## src/rtl/seq_mult_n_pkg.sv

```systemverilog
// seq_mult_n_pkg
// Shared definitions for the sequential shift-and-add multiplier:
//   - state_t   : FSM state encoding (IDLE, RUN, DONE)
//   - cnt_width : width of the step counter for a given operand width
package seq_mult_n_pkg;

  typedef enum logic [1:0] {
    ST_IDLE = 2'd0,
    ST_RUN  = 2'd1,
    ST_DONE = 2'd2
  } state_t;

  // One extra bit over clog2 so the counter can represent N-1 for any N
  // without wrapping.
  function automatic int cnt_width(input int n);
    return $clog2(n) + 1;
  endfunction

endpackage

```

## src/rtl/seq_mult_n_rca.sv

```systemverilog
// rca_n
// Plain n-bit ripple-carry adder used as the accumulate adder of seq_mult_n.
// Ports:
//   a, b : n-bit addends
//   ci   : carry in
//   s    : n-bit sum
//   co   : carry out
module rca_n #(
  parameter int n = 8
) (
  input  logic [n-1:0] a,
  input  logic [n-1:0] b,
  input  logic         ci,
  output logic [n-1:0] s,
  output logic         co
);

  logic [n:0] w_c;

  assign w_c[0] = ci;

  for (genvar gi = 0; gi < n; gi++) begin : g_bit
    assign s[gi]     = a[gi] ^ b[gi] ^ w_c[gi];
    assign w_c[gi+1] = (a[gi] & b[gi]) | (a[gi] & w_c[gi]) | (b[gi] & w_c[gi]);
  end

  assign co = w_c[n];

endmodule

```

## src/rtl/seq_mult_n.sv

```systemverilog
// seq_mult_n
// Sequential shift-and-add unsigned multiplier, N x N -> 2N.
// One partial product is accumulated per RUN cycle through a 2N-bit
// ripple-carry adder (rca_n); the result is presented in DONE until taken.
//
// Ports:
//   clk       : rising-edge clock
//   rst       : asynchronous, active-high reset
//   in_valid  : a/b valid
//   in_ready  : operands accepted (high only in IDLE, low during reset)
//   a, b      : N-bit unsigned multiplicand / multiplier
//   out_valid : p holds a completed product
//   out_ready : downstream accepts p
//   p         : 2N-bit product (0 whenever out_valid is low)
//
// Build option:
//   SEQ_MULT_EARLY_TERM_EN : finish RUN as soon as the remaining multiplier
//                            bits are all zero. Product is unchanged.
//
// state | meaning
// IDLE  | waiting for operands, in_ready=1
// RUN   | one shift-and-add step per cycle
// DONE  | product valid, waiting for out_ready
module seq_mult_n
  import seq_mult_n_pkg::*;
#(
  parameter int N = 32
) (
  input  logic           clk,
  input  logic           rst,
  input  logic           in_valid,
  output logic           in_ready,
  input  logic [N-1:0]   a,
  input  logic [N-1:0]   b,
  output logic           out_valid,
  input  logic           out_ready,
  output logic [2*N-1:0] p
);

  localparam int CW = cnt_width(N);

  state_t         r_state;
  state_t         w_next;
  logic [2*N-1:0] r_mcand;
  logic [2*N-1:0] r_acc;
  logic [N-1:0]   r_mplier;
  logic [CW-1:0]  r_cnt;

  logic [2*N-1:0] w_addend;
  logic [2*N-1:0] w_sum;
  logic           w_co_unused;
  logic           w_accept;
  logic           w_last;

  // Gating the addend instead of muxing the sum keeps the adder in the path
  // every cycle; adding zero leaves acc unchanged.
  assign w_addend = r_mplier[0] ? r_mcand : '0;

  rca_n #(.n(2*N)) u_rca (
    .a  (r_acc),
    .b  (w_addend),
    .ci (1'b0),
    .s  (w_sum),
    .co (w_co_unused)
  );

  assign w_accept = in_valid && in_ready;

`ifdef SEQ_MULT_EARLY_TERM_EN
  assign w_last = (r_cnt == CW'(N-1)) || ((r_mplier >> 1) == '0);
`else
  assign w_last = (r_cnt == CW'(N-1));
`endif

  // State register
  always_ff @(posedge clk or posedge rst) begin
    if (rst) begin
      r_state <= ST_IDLE;
    end else begin
      r_state <= w_next;
    end
  end

  // Next-state logic
  always_comb begin
    w_next = r_state;
    case (r_state)
      ST_IDLE: if (w_accept)  w_next = ST_RUN;
      ST_RUN:  if (w_last)    w_next = ST_DONE;
      ST_DONE: if (out_ready) w_next = ST_IDLE;
      default:                w_next = ST_IDLE;
    endcase
  end

  // Outputs
  always_comb begin
    in_ready  = (r_state == ST_IDLE) && !rst;
    out_valid = (r_state == ST_DONE);
    p         = '0;
    if (r_state == ST_DONE) p = r_acc;
  end

  // Datapath
  always_ff @(posedge clk or posedge rst) begin
    if (rst) begin
      r_mcand  <= '0;
      r_acc    <= '0;
      r_mplier <= '0;
      r_cnt    <= '0;
    end else begin
      case (r_state)
        ST_IDLE: begin
          if (w_accept) begin
            r_mcand  <= {{N{1'b0}}, a};
            r_mplier <= b;
            r_acc    <= '0;
            r_cnt    <= '0;
          end
        end
        ST_RUN: begin
          r_acc    <= w_sum;
          r_mcand  <= r_mcand << 1;
          r_mplier <= r_mplier >> 1;
          r_cnt    <= r_cnt + 1'b1;
        end
        default: ;
      endcase
    end
  end

endmodule
```

## config.mk

```make
export PLATFORM = ihp-sg13g2
export DESIGN_NAME = seq_mult_n
export DESIGN_NICKNAME = d
export VERILOG_FILES = /design/src/rtl/seq_mult_n_pkg.sv /design/src/rtl/seq_mult_n_rca.sv /design/src/rtl/seq_mult_n.sv
export SDC_FILE = /design/constraint.sdc
export NUM_CORES = 1
export LEC_CHECK = 0
export CELL_PAD_IN_SITES_DETAIL_PLACEMENT = 0
export CELL_PAD_IN_SITES_GLOBAL_PLACEMENT = 2
export CORE_UTILIZATION = 41
export CTS_CLUSTER_DIAMETER = 200
export DETAILED_ROUTE_END_ITERATION = 10
export DONT_BUFFER_PORTS = 1
export PLACE_DENSITY = 0.9
export SKIP_LAST_GASP = 1
export SLEW_MARGIN = 20
export SYNTH_ARGS = -nofsm -noshare
export SYNTH_HDL_FRONTEND = slang
export SYNTH_SLANG_ARGS = --single-unit
```

## constraint.sdc

```tcl
create_clock -name clk -period 6.85 [get_ports clk]
set_clock_uncertainty 0.05 [all_clocks]
set_input_delay 1.37 -clock clk [delete_from_list [all_inputs] [get_ports clk]]
set_output_delay 1.37 -clock clk [all_outputs]
set_load 0.05 [all_outputs]
```

* Word level (Yosys, flattened, before mapping)
Index checks and enable logic that the tools add are counted.
Widths: inputs -> output; s select.
** Word-level totals
- Register bits :: 168
- Input port bits :: 68
- Output and inout bits :: 66
- Logic and storage cells :: 471
** Cells by class
- Add/subtract/negate cells :: 1
- Equal/unequal tests :: 6
- Multiplexer cells :: 14
- Bitwise gates (word level) :: 438
- Reduce and logical (&&, ||, !) cells :: 7
** Operator list (count)
- $mux 64 :: 4
- $pmux 64 s2 :: 2
- $and 1x1->1 :: 187
- $xor 1x1->1 :: 127
- $or 1x1->1 :: 124
- $pmux 32 s2 :: 1
- $mux 32 :: 1
- $pmux 6 s2 :: 1
- $add 6x1->6 const B :: 1
- $eq 6x5->1 const B :: 1
- $mux 2 :: 3
- $mux 6 :: 1
- $pmux 2 s3 :: 1
- $ne 2x2->1 const B :: 2
- $reduce_and 3->1 :: 1
- $eq 2x1->1 const B :: 1
- $eq 2x2->1 const B :: 1
- $logic_and 1x1->1 :: 2
- $logic_not 2->1 :: 1
- $ne 2x1->1 const B :: 1
- $reduce_and 2->1 :: 1
- $reduce_bool 2->1 :: 1
- $logic_not 1->1 :: 1

* Logic depth before layout (Yosys ltp)
Gate-level depths: netlist of the first run.
- Word-level depth :: 190
- Depth in mapped cells :: 43
- Gate-level depth less buffers :: 32

* Modules after synthesis
Synthesis of the first run repeated with hierarchy kept, for this count alone.
** Second synthesis, totals
- Cell total of the unflattened synthesis :: 1376
- Area, all modules :: 20219.3 um^2
** By module, submodules not included
- seq_mult_n :: instances 1, cells each 846, area an instance 14769.1 um^2, seq. area each 8230.1 um^2
- rca_n :: instances 1, cells each 530, area an instance 5450.2 um^2, seq. area each 0.0 um^2

* Least setup slack after synthesis of the first run
OpenSTA, ideal clock, no wires.
- Path kind :: register -> register
- Start :: register r_mcand[7]
- End :: register r_acc[61]
- Library setup time :: 0.124 ns
- Arrival :: 5.174 ns
- Data required time :: 6.676 ns
- Setup slack :: 1.502 ns
- Stages on the path, launching flop included :: 43
- Path buffers :: 10
- Period minus slack after synthesis :: 5.348 ns
- Path through :: dfrbpq_1 > buf_8 > and2_1 > or2_1 > a221oi_1 > o21ai_1 > nor4_2 > a221oi_1 > nand3b_1 > a221oi_1 > buf_2 > and3_2 > o21ai_1 > buf_4 > a221oi_1 > nand2_1 > a221oi_1 > buf_2 > [... 7 more ...] > o21ai_1 > nand2_2 > a221oi_1 > a221oi_1 > buf_4 > nand4_1 > and4_1 > buf_8 > a21o_1 > nand4_1 > a21o_1 > a21o_1 > a221oi_1 > buf_1 > nand3_1 > mux2_1 > a21o_1 > a21oi_2
** On the way
- Word-level cells in the longest chain between the ends :: 165
- Elaborated cells between the ends (all ways) :: 219
- Classes of those cells :: mux (2); bitwise (217)
** Ends and longest elaborated chain
- from (decl) :: line seq_mult_n.sv:44 : logic [2*N-1:0] r_mcand;
- from (signal assigned) :: line seq_mult_n.sv:114 : r_mcand <= {{N{1'b0}}, a};
- from (signal assigned) :: line seq_mult_n.sv:122 : r_mcand <= r_mcand << 1;
- $mux 64 * :: line seq_mult_n.sv:57 : assign w_addend = r_mplier[0] ? r_mcand : '0;
- $and 1x1->1 :: line seq_mult_n_rca.sv:24 : assign w_c[gi+1] = (a[gi] & b[gi]) | (a[gi] & w_c[gi]) | (b[gi] & w_c[gi]);
- $or 1x1->1 :: line seq_mult_n_rca.sv:24
- $or 1x1->1 * :: line seq_mult_n_rca.sv:24
- $and 1x1->1 :: line seq_mult_n_rca.sv:24
- $or 1x1->1 :: line seq_mult_n_rca.sv:24
- $or 1x1->1 * :: line seq_mult_n_rca.sv:24
- $and 1x1->1 :: line seq_mult_n_rca.sv:24
- [... 149 more ...]
- $and 1x1->1 :: line seq_mult_n_rca.sv:24
- $or 1x1->1 :: line seq_mult_n_rca.sv:24
- $or 1x1->1 * :: line seq_mult_n_rca.sv:24
- $and 1x1->1 :: line seq_mult_n_rca.sv:24
- $or 1x1->1 :: line seq_mult_n_rca.sv:24
- $or 1x1->1 * :: line seq_mult_n_rca.sv:24
- $xor 1x1->1 * :: line seq_mult_n_rca.sv:23 : assign s[gi] = a[gi] ^ b[gi] ^ w_c[gi];
- $pmux 64 s2 * :: line seq_mult_n.sv:111 : case (r_state)
- to (signal assigned) :: line seq_mult_n.sv:121 : r_acc <= w_sum;
- to (decl) :: line seq_mult_n.sv:45 : logic [2*N-1:0] r_acc;
Every way passes the cells marked *; elsewhere a longest branch is shown, timed or not.
A chain may end at the register's enable or synchronous reset.

* Final worst setup path of the first run
- Start :: register r_mplier[0]
- End :: register r_acc[61]
** On the way
- Word-level cells in the longest chain between the ends :: 184
- Elaborated cells between the ends (all ways) :: 305
- Classes of those cells :: mux (2); bitwise (303)
** Ends and longest elaborated chain
- from (decl) :: line seq_mult_n.sv:46 : logic [N-1:0] r_mplier;
- from (signal assigned) :: line seq_mult_n.sv:123 : r_mplier <= r_mplier >> 1;
- $mux 64 * :: line seq_mult_n.sv:57
- $and 1x1->1 (2 in a row) :: line seq_mult_n_rca.sv:24
- $or 1x1->1 (2 in a row) :: line seq_mult_n_rca.sv:24
- $and 1x1->1 :: line seq_mult_n_rca.sv:24
- $or 1x1->1 (2 in a row) :: line seq_mult_n_rca.sv:24
- $and 1x1->1 :: line seq_mult_n_rca.sv:24
- $or 1x1->1 (2 in a row) :: line seq_mult_n_rca.sv:24
- $and 1x1->1 :: line seq_mult_n_rca.sv:24
- [... 161 more ...]
- $and 1x1->1 :: line seq_mult_n_rca.sv:24
- $or 1x1->1 (2 in a row) :: line seq_mult_n_rca.sv:24
- $and 1x1->1 :: line seq_mult_n_rca.sv:24
- $or 1x1->1 (2 in a row) :: line seq_mult_n_rca.sv:24
- $and 1x1->1 :: line seq_mult_n_rca.sv:24
- $or 1x1->1 (2 in a row) :: line seq_mult_n_rca.sv:24
- $xor 1x1->1 * :: line seq_mult_n_rca.sv:23
- $pmux 64 s2 * :: line seq_mult_n.sv:111
Marks and branches as above.

==> out/metrics.cfg, run 1 <==
[run_status]
status=finished with violations
violations=max-fanout violations

[setup_path]
crit_start=r_mplier[0]$_DFFE_PP0P_
crit_fanout=7
worst-setup-path-type=reg -> reg
slowest_delay_ns=0.32
cp-end-kind=flop
arrival_ns=6.41
cpMaxStageDelayCell=a221oi_1
cpMostUsedCell=a221oi_1
r2r_end=r_acc[61]$_DFFE_PP0P_
critical_path_required_ns=7.05
reg2reg_depth=36
start_kind=flop
regToRegStartpoint=r_mplier[0]$_DFFE_PP0P_
r2r_slack_ns=0.63

[route]
drt_iter0_markers=592
wl_per_cell_um=28.2
postRouteWirelength_mm=46.0
drt-vias-per-instance=6.65
drtPass1Iterations=5
drc_errors=0
vias=10849
ant_nets=0

[yosys]
ys_ff_latch=168
avgSynthCellArea_um2=13.4
synth_cell_types=35
netlist_area_mm2=0.0214
synthCells=1598
yosysSeqAreaShare_pct=38.4
yosysWarnings=1
synth_nets=1666

[grt]
antenna_found_initial=0
grt_max_degree=17
overflow=0
gr-usage-all-layers_pct=8.71
first_global_vias=10995
grt_first_pass_wirelength_mm=72.7

[power]
vdd.ir_drop.worst_v=0.00425
power_density_mw_per_mm2=201
p_leak_nw=1910

[cts]
cts_resized=0
cts_made_buffers=49
cts_root_buf=buf_8
clock-sinks=168
htreeDepth=5
clock_path_buffers=3
clk_latency_ns=0.37
cts_tree=built
clkTransAtPathRegs_ns=0.03

[sta]
setup_ws_ns=0.634
finalCriticalPeriod_ns=6.22
worstMarginPinSlew_ns=0.731
hold_viol=0
drv_fanout=1
slew_headroom_pct=70.9
period_share_pct=90.7
fin_setup_tns_ns=0
setup_viol=0
drv_slew=0
timing.fmax_mhz=161
rsz0062_at_grt=no

[worst_hold_path]
min_from=r_cnt[5]$_DFFE_PP0P_
hold_path_depth=1
min_path_type=reg -> reg
whs_endpoint=r_cnt[5]$_DFFE_PP0P_

[floorplanning]
io_pins=134
start_util_pct=41.5
coreArea_mm2=0.0517
die_x_um=264
fp.dieH_um=264
fp-row-count=60
die-area_mm2=0.0695
tapCellCount=0

[place]
port_buffers=0
pre_cts_ws_ns=0.224
globalplace.congestion=0.533
dp.final_hpwl_mm=35.7
place_area_mm2=0.0211

[job]
maxCapViolCount=0

[cells_and_area]
final_layout_size_suffix_gt1_share_pct=3.92
fin_area_mm2=0.0227
nets=1693
diodes=0
synthToLayoutAreaGrowth_pct=5.74

[flip-flops by register name, summed over array words and instances (netlist names)]
signal    cells
r_state       2
r_mplier     32
r_cnt         6
r_acc        64
r_mcand      64
[metal layers]
metal   GRT usage (%)  routed length (um)  part of all wire [%]
Metal2           19.8               22500                    49
Metal3           15.4               22600                    49
Metal4              0                 780                   1.7
Metal5              0                  10                 0.022
[critical path, delay by kind of cell (launching register included)]
kind	cells	cell delay, ns
AO/OA/AOI/OAI	23	3.91
AND/OR/NAND/NOR	8	1.18
buffers and inverters	4	0.52
flip-flops	1	0.24
multiplexers	1	0.19
[placed cells by master, fill, tap and decap left out, drive strengths merged]
| cell type | instances |
|---|---|
| a21o | 28 |
| a21oi | 84 |
| a221oi | 21 |
| a22oi | 139 |
| and2 | 91 |
| and3 | 7 |
| and4 | 4 |
| buf | 204 |
| dfrbpq | 168 |
| inv | 95 |
| mux2 | 6 |
| nand2 | 137 |
| nand2b | 17 |
| nand3 | 38 |
| nand3b | 3 |
| nand4 | 15 |
| nor2 | 194 |
| nor2b | 36 |
| nor3 | 26 |
| nor4 | 14 |
| o21ai | 165 |
| or2 | 19 |
| or3 | 6 |
| or4 | 2 |
| xnor2 | 82 |
| xor2 | 30 |
[how the worst max path moves through the flow]
stage | end | slack, ns | cells past startpoint
3_5_place_dp | r_acc[61]$_DFFE_PP0P_ | 0.22 | 32
3_3_place_gp | r_acc[61]$_DFFE_PP0P_ | 0.43 | 32
4_1_cts | r_acc[61]$_DFFE_PP0P_ | 0.20 | 32
2_1_floorplan | r_acc[61]$_DFFE_PP0P_ | 1.50 | 42
5_1_grt | r_acc[61]$_DFFE_PP0P_ | 0.005 | 34
6_report | r_acc[61]$_DFFE_PP0P_ | 0.63 | 36
[cells in the mapped netlist, drive strengths merged]
| master | count | area, um2 |
|---|---|---|
| nor2 | 194 | 1410 |
| mux2 | 6 | 109 |
| nand3 | 38 | 345 |
| a221oi | 21 | 305 |
| a21oi | 84 | 784 |
| or2 | 19 | 172 |
| nand4 | 15 | 163 |
| a22oi | 139 | 1510 |
| nand3b | 3 | 38.1 |
| a21o | 28 | 356 |
| nor4 | 14 | 163 |
| o21ai | 165 | 1500 |
| nor3 | 26 | 258 |
| inv | 87 | 474 |
| xor2 | 30 | 435 |
| and3 | 7 | 88.9 |
| or3 | 6 | 76.2 |
| and2 | 91 | 826 |
| buf | 179 | 1450 |
| nand2b | 17 | 154 |
| xnor2 | 82 | 1190 |
| and4 | 4 | 58.1 |
| dfrbpq | 168 | 8230 |
| nor2b | 36 | 327 |
| nand2 | 137 | 998 |
| or4 | 2 | 29.0 |
[cell families (layout without fill, tap and decap cells)]
logic type	count (synthesis)	after routing	share of synthesized area, %
and+or+nand+nor	609	609	23.8
AOI/OAI and AO/OA	437	437	20.7
buffers and inverters	266	299	8.96
DFF	168	168	38.4
xor gates and xnor gates	112	112	7.58
muxes	6	6	0.508
[layout make-up]
type | instances | area, um2
clock buffer | 49 | 1500
clock inverter | 8 | 43.5
fill | 3250 | 29000
inverter | 87 | 474
multi-input combinational | 1164 | 11300
sequential | 168 | 8230
timing repair buffer | 155 | 1130
[power breakdown]
| group | internal [W] | switching (W) | total, W |
|---|---|---|---|
| sequential | 0.00191 | 0.000344 | 0.00225 |
| clock | 0.000696 | 0.000337 | 0.00103 |
| combinational | 0.000528 | 0.000749 | 0.00128 |
| total | 0.00313 | 0.00143 | 0.00456 |
[stage by stage]
| stage | std cells | utilization (%) | hold WS (ns) | total power (W) |
|---|---|---|---|---|
| CTS | 1625 | 43.8 | 0.246 | 0.00457 |
| global placement | 1568 | 40.8 | 0.233 | 0.00349 |
| global route | 1631 | 43.9 | 0.266 | 0.00485 |
| finish | 1631 | 43.9 | 0.241 | 0.00456 |
| floorplan | 1598 | - | 0.220 | 0.00326 |
| detailed placement | 1568 | 40.8 | 0.239 | 0.00352 |
[what timing repair did]
item / 4_1_cts / 5_1_grt
setup buffers: 0 / 6
endpoints found under the setup margin: 0 / 7
hold buffers: 0 / 0
Power figures use the tool's default switching activity.
==> run 2: changes to the inputs <==
--- a/config.mk
+++ b/config.mk
@@ -7,11 +7,12 @@
 export LEC_CHECK = 0
 export CELL_PAD_IN_SITES_DETAIL_PLACEMENT = 0
 export CELL_PAD_IN_SITES_GLOBAL_PLACEMENT = 2
-export CORE_UTILIZATION = 41
+export CORE_MARGIN = 25
+export CORE_UTILIZATION = 40
 export CTS_CLUSTER_DIAMETER = 200
 export DETAILED_ROUTE_END_ITERATION = 10
 export DONT_BUFFER_PORTS = 1
-export PLACE_DENSITY = 0.9
+export PLACE_DENSITY = 0.89
 export SKIP_LAST_GASP = 1
 export SLEW_MARGIN = 20
 export SYNTH_ARGS = -nofsm -noshare
==> out/metrics.cfg, run 2 (synthesis results as in run 1) <==
[sta]
setup_ws_ns=0.648
rsz0062_at_grt=no
drv_slew=0
slew_headroom_pct=68.5
worstMarginPinSlew_ns=0.789
timing.fmax_mhz=161
hold_viol=0
fin_setup_tns_ns=0
setup_viol=0
drv_fanout=1
period_share_pct=90.5
finalCriticalPeriod_ns=6.20

[route]
vias=10690
drtPass1Iterations=5
drt-metal2-wl_mm=23.6
ant_nets=0
drt_iter0_markers=561
metal3_length_mm=23.9
routed.top_layer=Metal4
drt-vias-per-instance=6.57
wl_metal4_um=738
wl_per_cell_um=29.7
drc_errors=0
postRouteWirelength_mm=48.3

[job]
maxCapViolCount=0

[setup_path]
slowest_delay_ns=0.31
worst-setup-path-type=reg -> reg
critical_path_required_ns=7.05
arrival_ns=6.40
cp-end-kind=flop
cpMostUsedCell=a221oi_1
start_kind=flop
cpMaxStageDelayCell=a221oi_1
crit_fanout=8

[run_status]
status=finished with violations
violations=max-fanout violations

[cts]
htreeDepth=5
clock_path_buffers=3
clock-sinks=168
clkTransAtPathRegs_ns=0.03
cts_root_buf=buf_8
clk_latency_ns=0.37
cts_tree=built
cts_made_buffers=49

[cells_and_area]
utilization_pct=43.2
final_common_cell=nor2_1
fillers=3290
fin_area_mm2=0.0226
final_layout_size_suffix_gt1_share_pct=3.94
nets=1688
synthToLayoutAreaGrowth_pct=5.57
final_cell_mix=nor2_1, dfrbpq_1, o21ai_1, buf_1, a22oi_1
seqCellArea_mm2=0.00823
multi_input_area_mm2=0.0113
diodes=0
largest_registers=r_acc x64, r_mcand x64, r_mplier x32

[floorplanning]
die_x_um=282
tapCellCount=0
fp.dieH_um=282
start_util_pct=41.0
die-area_mm2=0.0793
fp-row-count=60
io_pins=134
coreArea_mm2=0.0524

[grt]
grt_max_degree=17
first_global_vias=10993
antenna_found_initial=0
overflow=0
gr-usage-all-layers_pct=7.85
grt_first_pass_wirelength_mm=75.0

[power]
power.share.clock_pct=22.9
cell_internal_pwr_w=0.00313
p_leak_nw=1950
power_frac_comb_pct=27.9
finalPower_w=0.00459
vdd.ir_drop.worst_v=0.00261
seq_power_share_pct=49.2
p_sw_share_pct=31.8
net-switching-power_w=0.00146
power_density_mw_per_mm2=203

[place]
pre_cts_ws_ns=0.131
place_area_mm2=0.0210
dp.final_hpwl_mm=37.2
port_buffers=0
globalplace.congestion=0.518

[worst_hold_path]
min_path_type=reg -> reg

==> run 2: changes by cell type in the layout (fill, tap and decap cells not counted), sizes merged <==
| cell | change |
|---|---|
| buf | -5 |
==> run 2: final timing paths <==
kind	from	endpoint	slack (ns)	cells after the start
worst max-delay path	r_mplier[0]$_DFFE_PP0P_	r_acc[61]$_DFFE_PP0P_	0.65	35
worst min-delay path	r_cnt[4]$_DFFE_PP0P_	r_cnt[4]$_DFFE_PP0P_	0.25	1
worst max register to register	r_mplier[0]$_DFFE_PP0P_	r_acc[61]$_DFFE_PP0P_	0.65	35
worst min register to register	r_cnt[4]$_DFFE_PP0P_	r_cnt[4]$_DFFE_PP0P_	0.25	1
max in group asynchronous	rst	r_mcand[50]$_DFFE_PP0P_	3.91	8
min in group asynchronous	rst	r_acc[14]$_DFFE_PP0P_	1.33	2
==> run 2: cell type report <==
cell class              count  share of cell area (%)
clock inverters             8                   0.192
inverters                  87                    2.09
repair buffers            150                    4.83
multi-input cells        1164                    49.9
clock buffers              49                    6.64
flip-flops and latches    168                    36.3
==> run 2: worst max-delay path, delay by kind of cell, from the launching register on <==
kind / cells / cell delay [ns]
compound gates: 19 / 3.46
buf+inv: 3 / 0.45
flops: 1 / 0.24
simple gates: 12 / 1.73
mux: 1 / 0.16
==> run 2: power groups by stage <==
stage	combinational, W	clock (W)	sequential (W)
after floorplan	0.00123	0	0.00203
after global placement	0.00125	0	0.00226
after detailed placement	0.00126	0	0.00227
after CTS	0.00127	0.00106	0.00226
after global routing	0.00145	0.00111	0.00231
final	0.00128	0.00105	0.00226
==> run 2: per-layer routing <==
layer / vias to the layer above / track usage, %
Metal5: - / 0
Metal4: 0 / 0
Metal3: 154 / 14.1
Metal2: 4972 / 17.6
Metal1: 5564 / -
==> run 2: repair_timing <==
action / CTS / global route
setup buffers: 0 / 9
endpoints found under the hold margin: 0 / 0
resized for setup: 0 / 0
setup endpoints to repair: 0 / 6
hold buffers: 0 / 0
==> run 2: through the flow <==
stage | cells | hold WS, ns
after floorplan | 1598 | 0.220
after global placement | 1560 | 0.234
after detailed placement | 1560 | 0.244
after CTS | 1617 | 0.247
after global routing | 1626 | 0.274
final | 1626 | 0.249
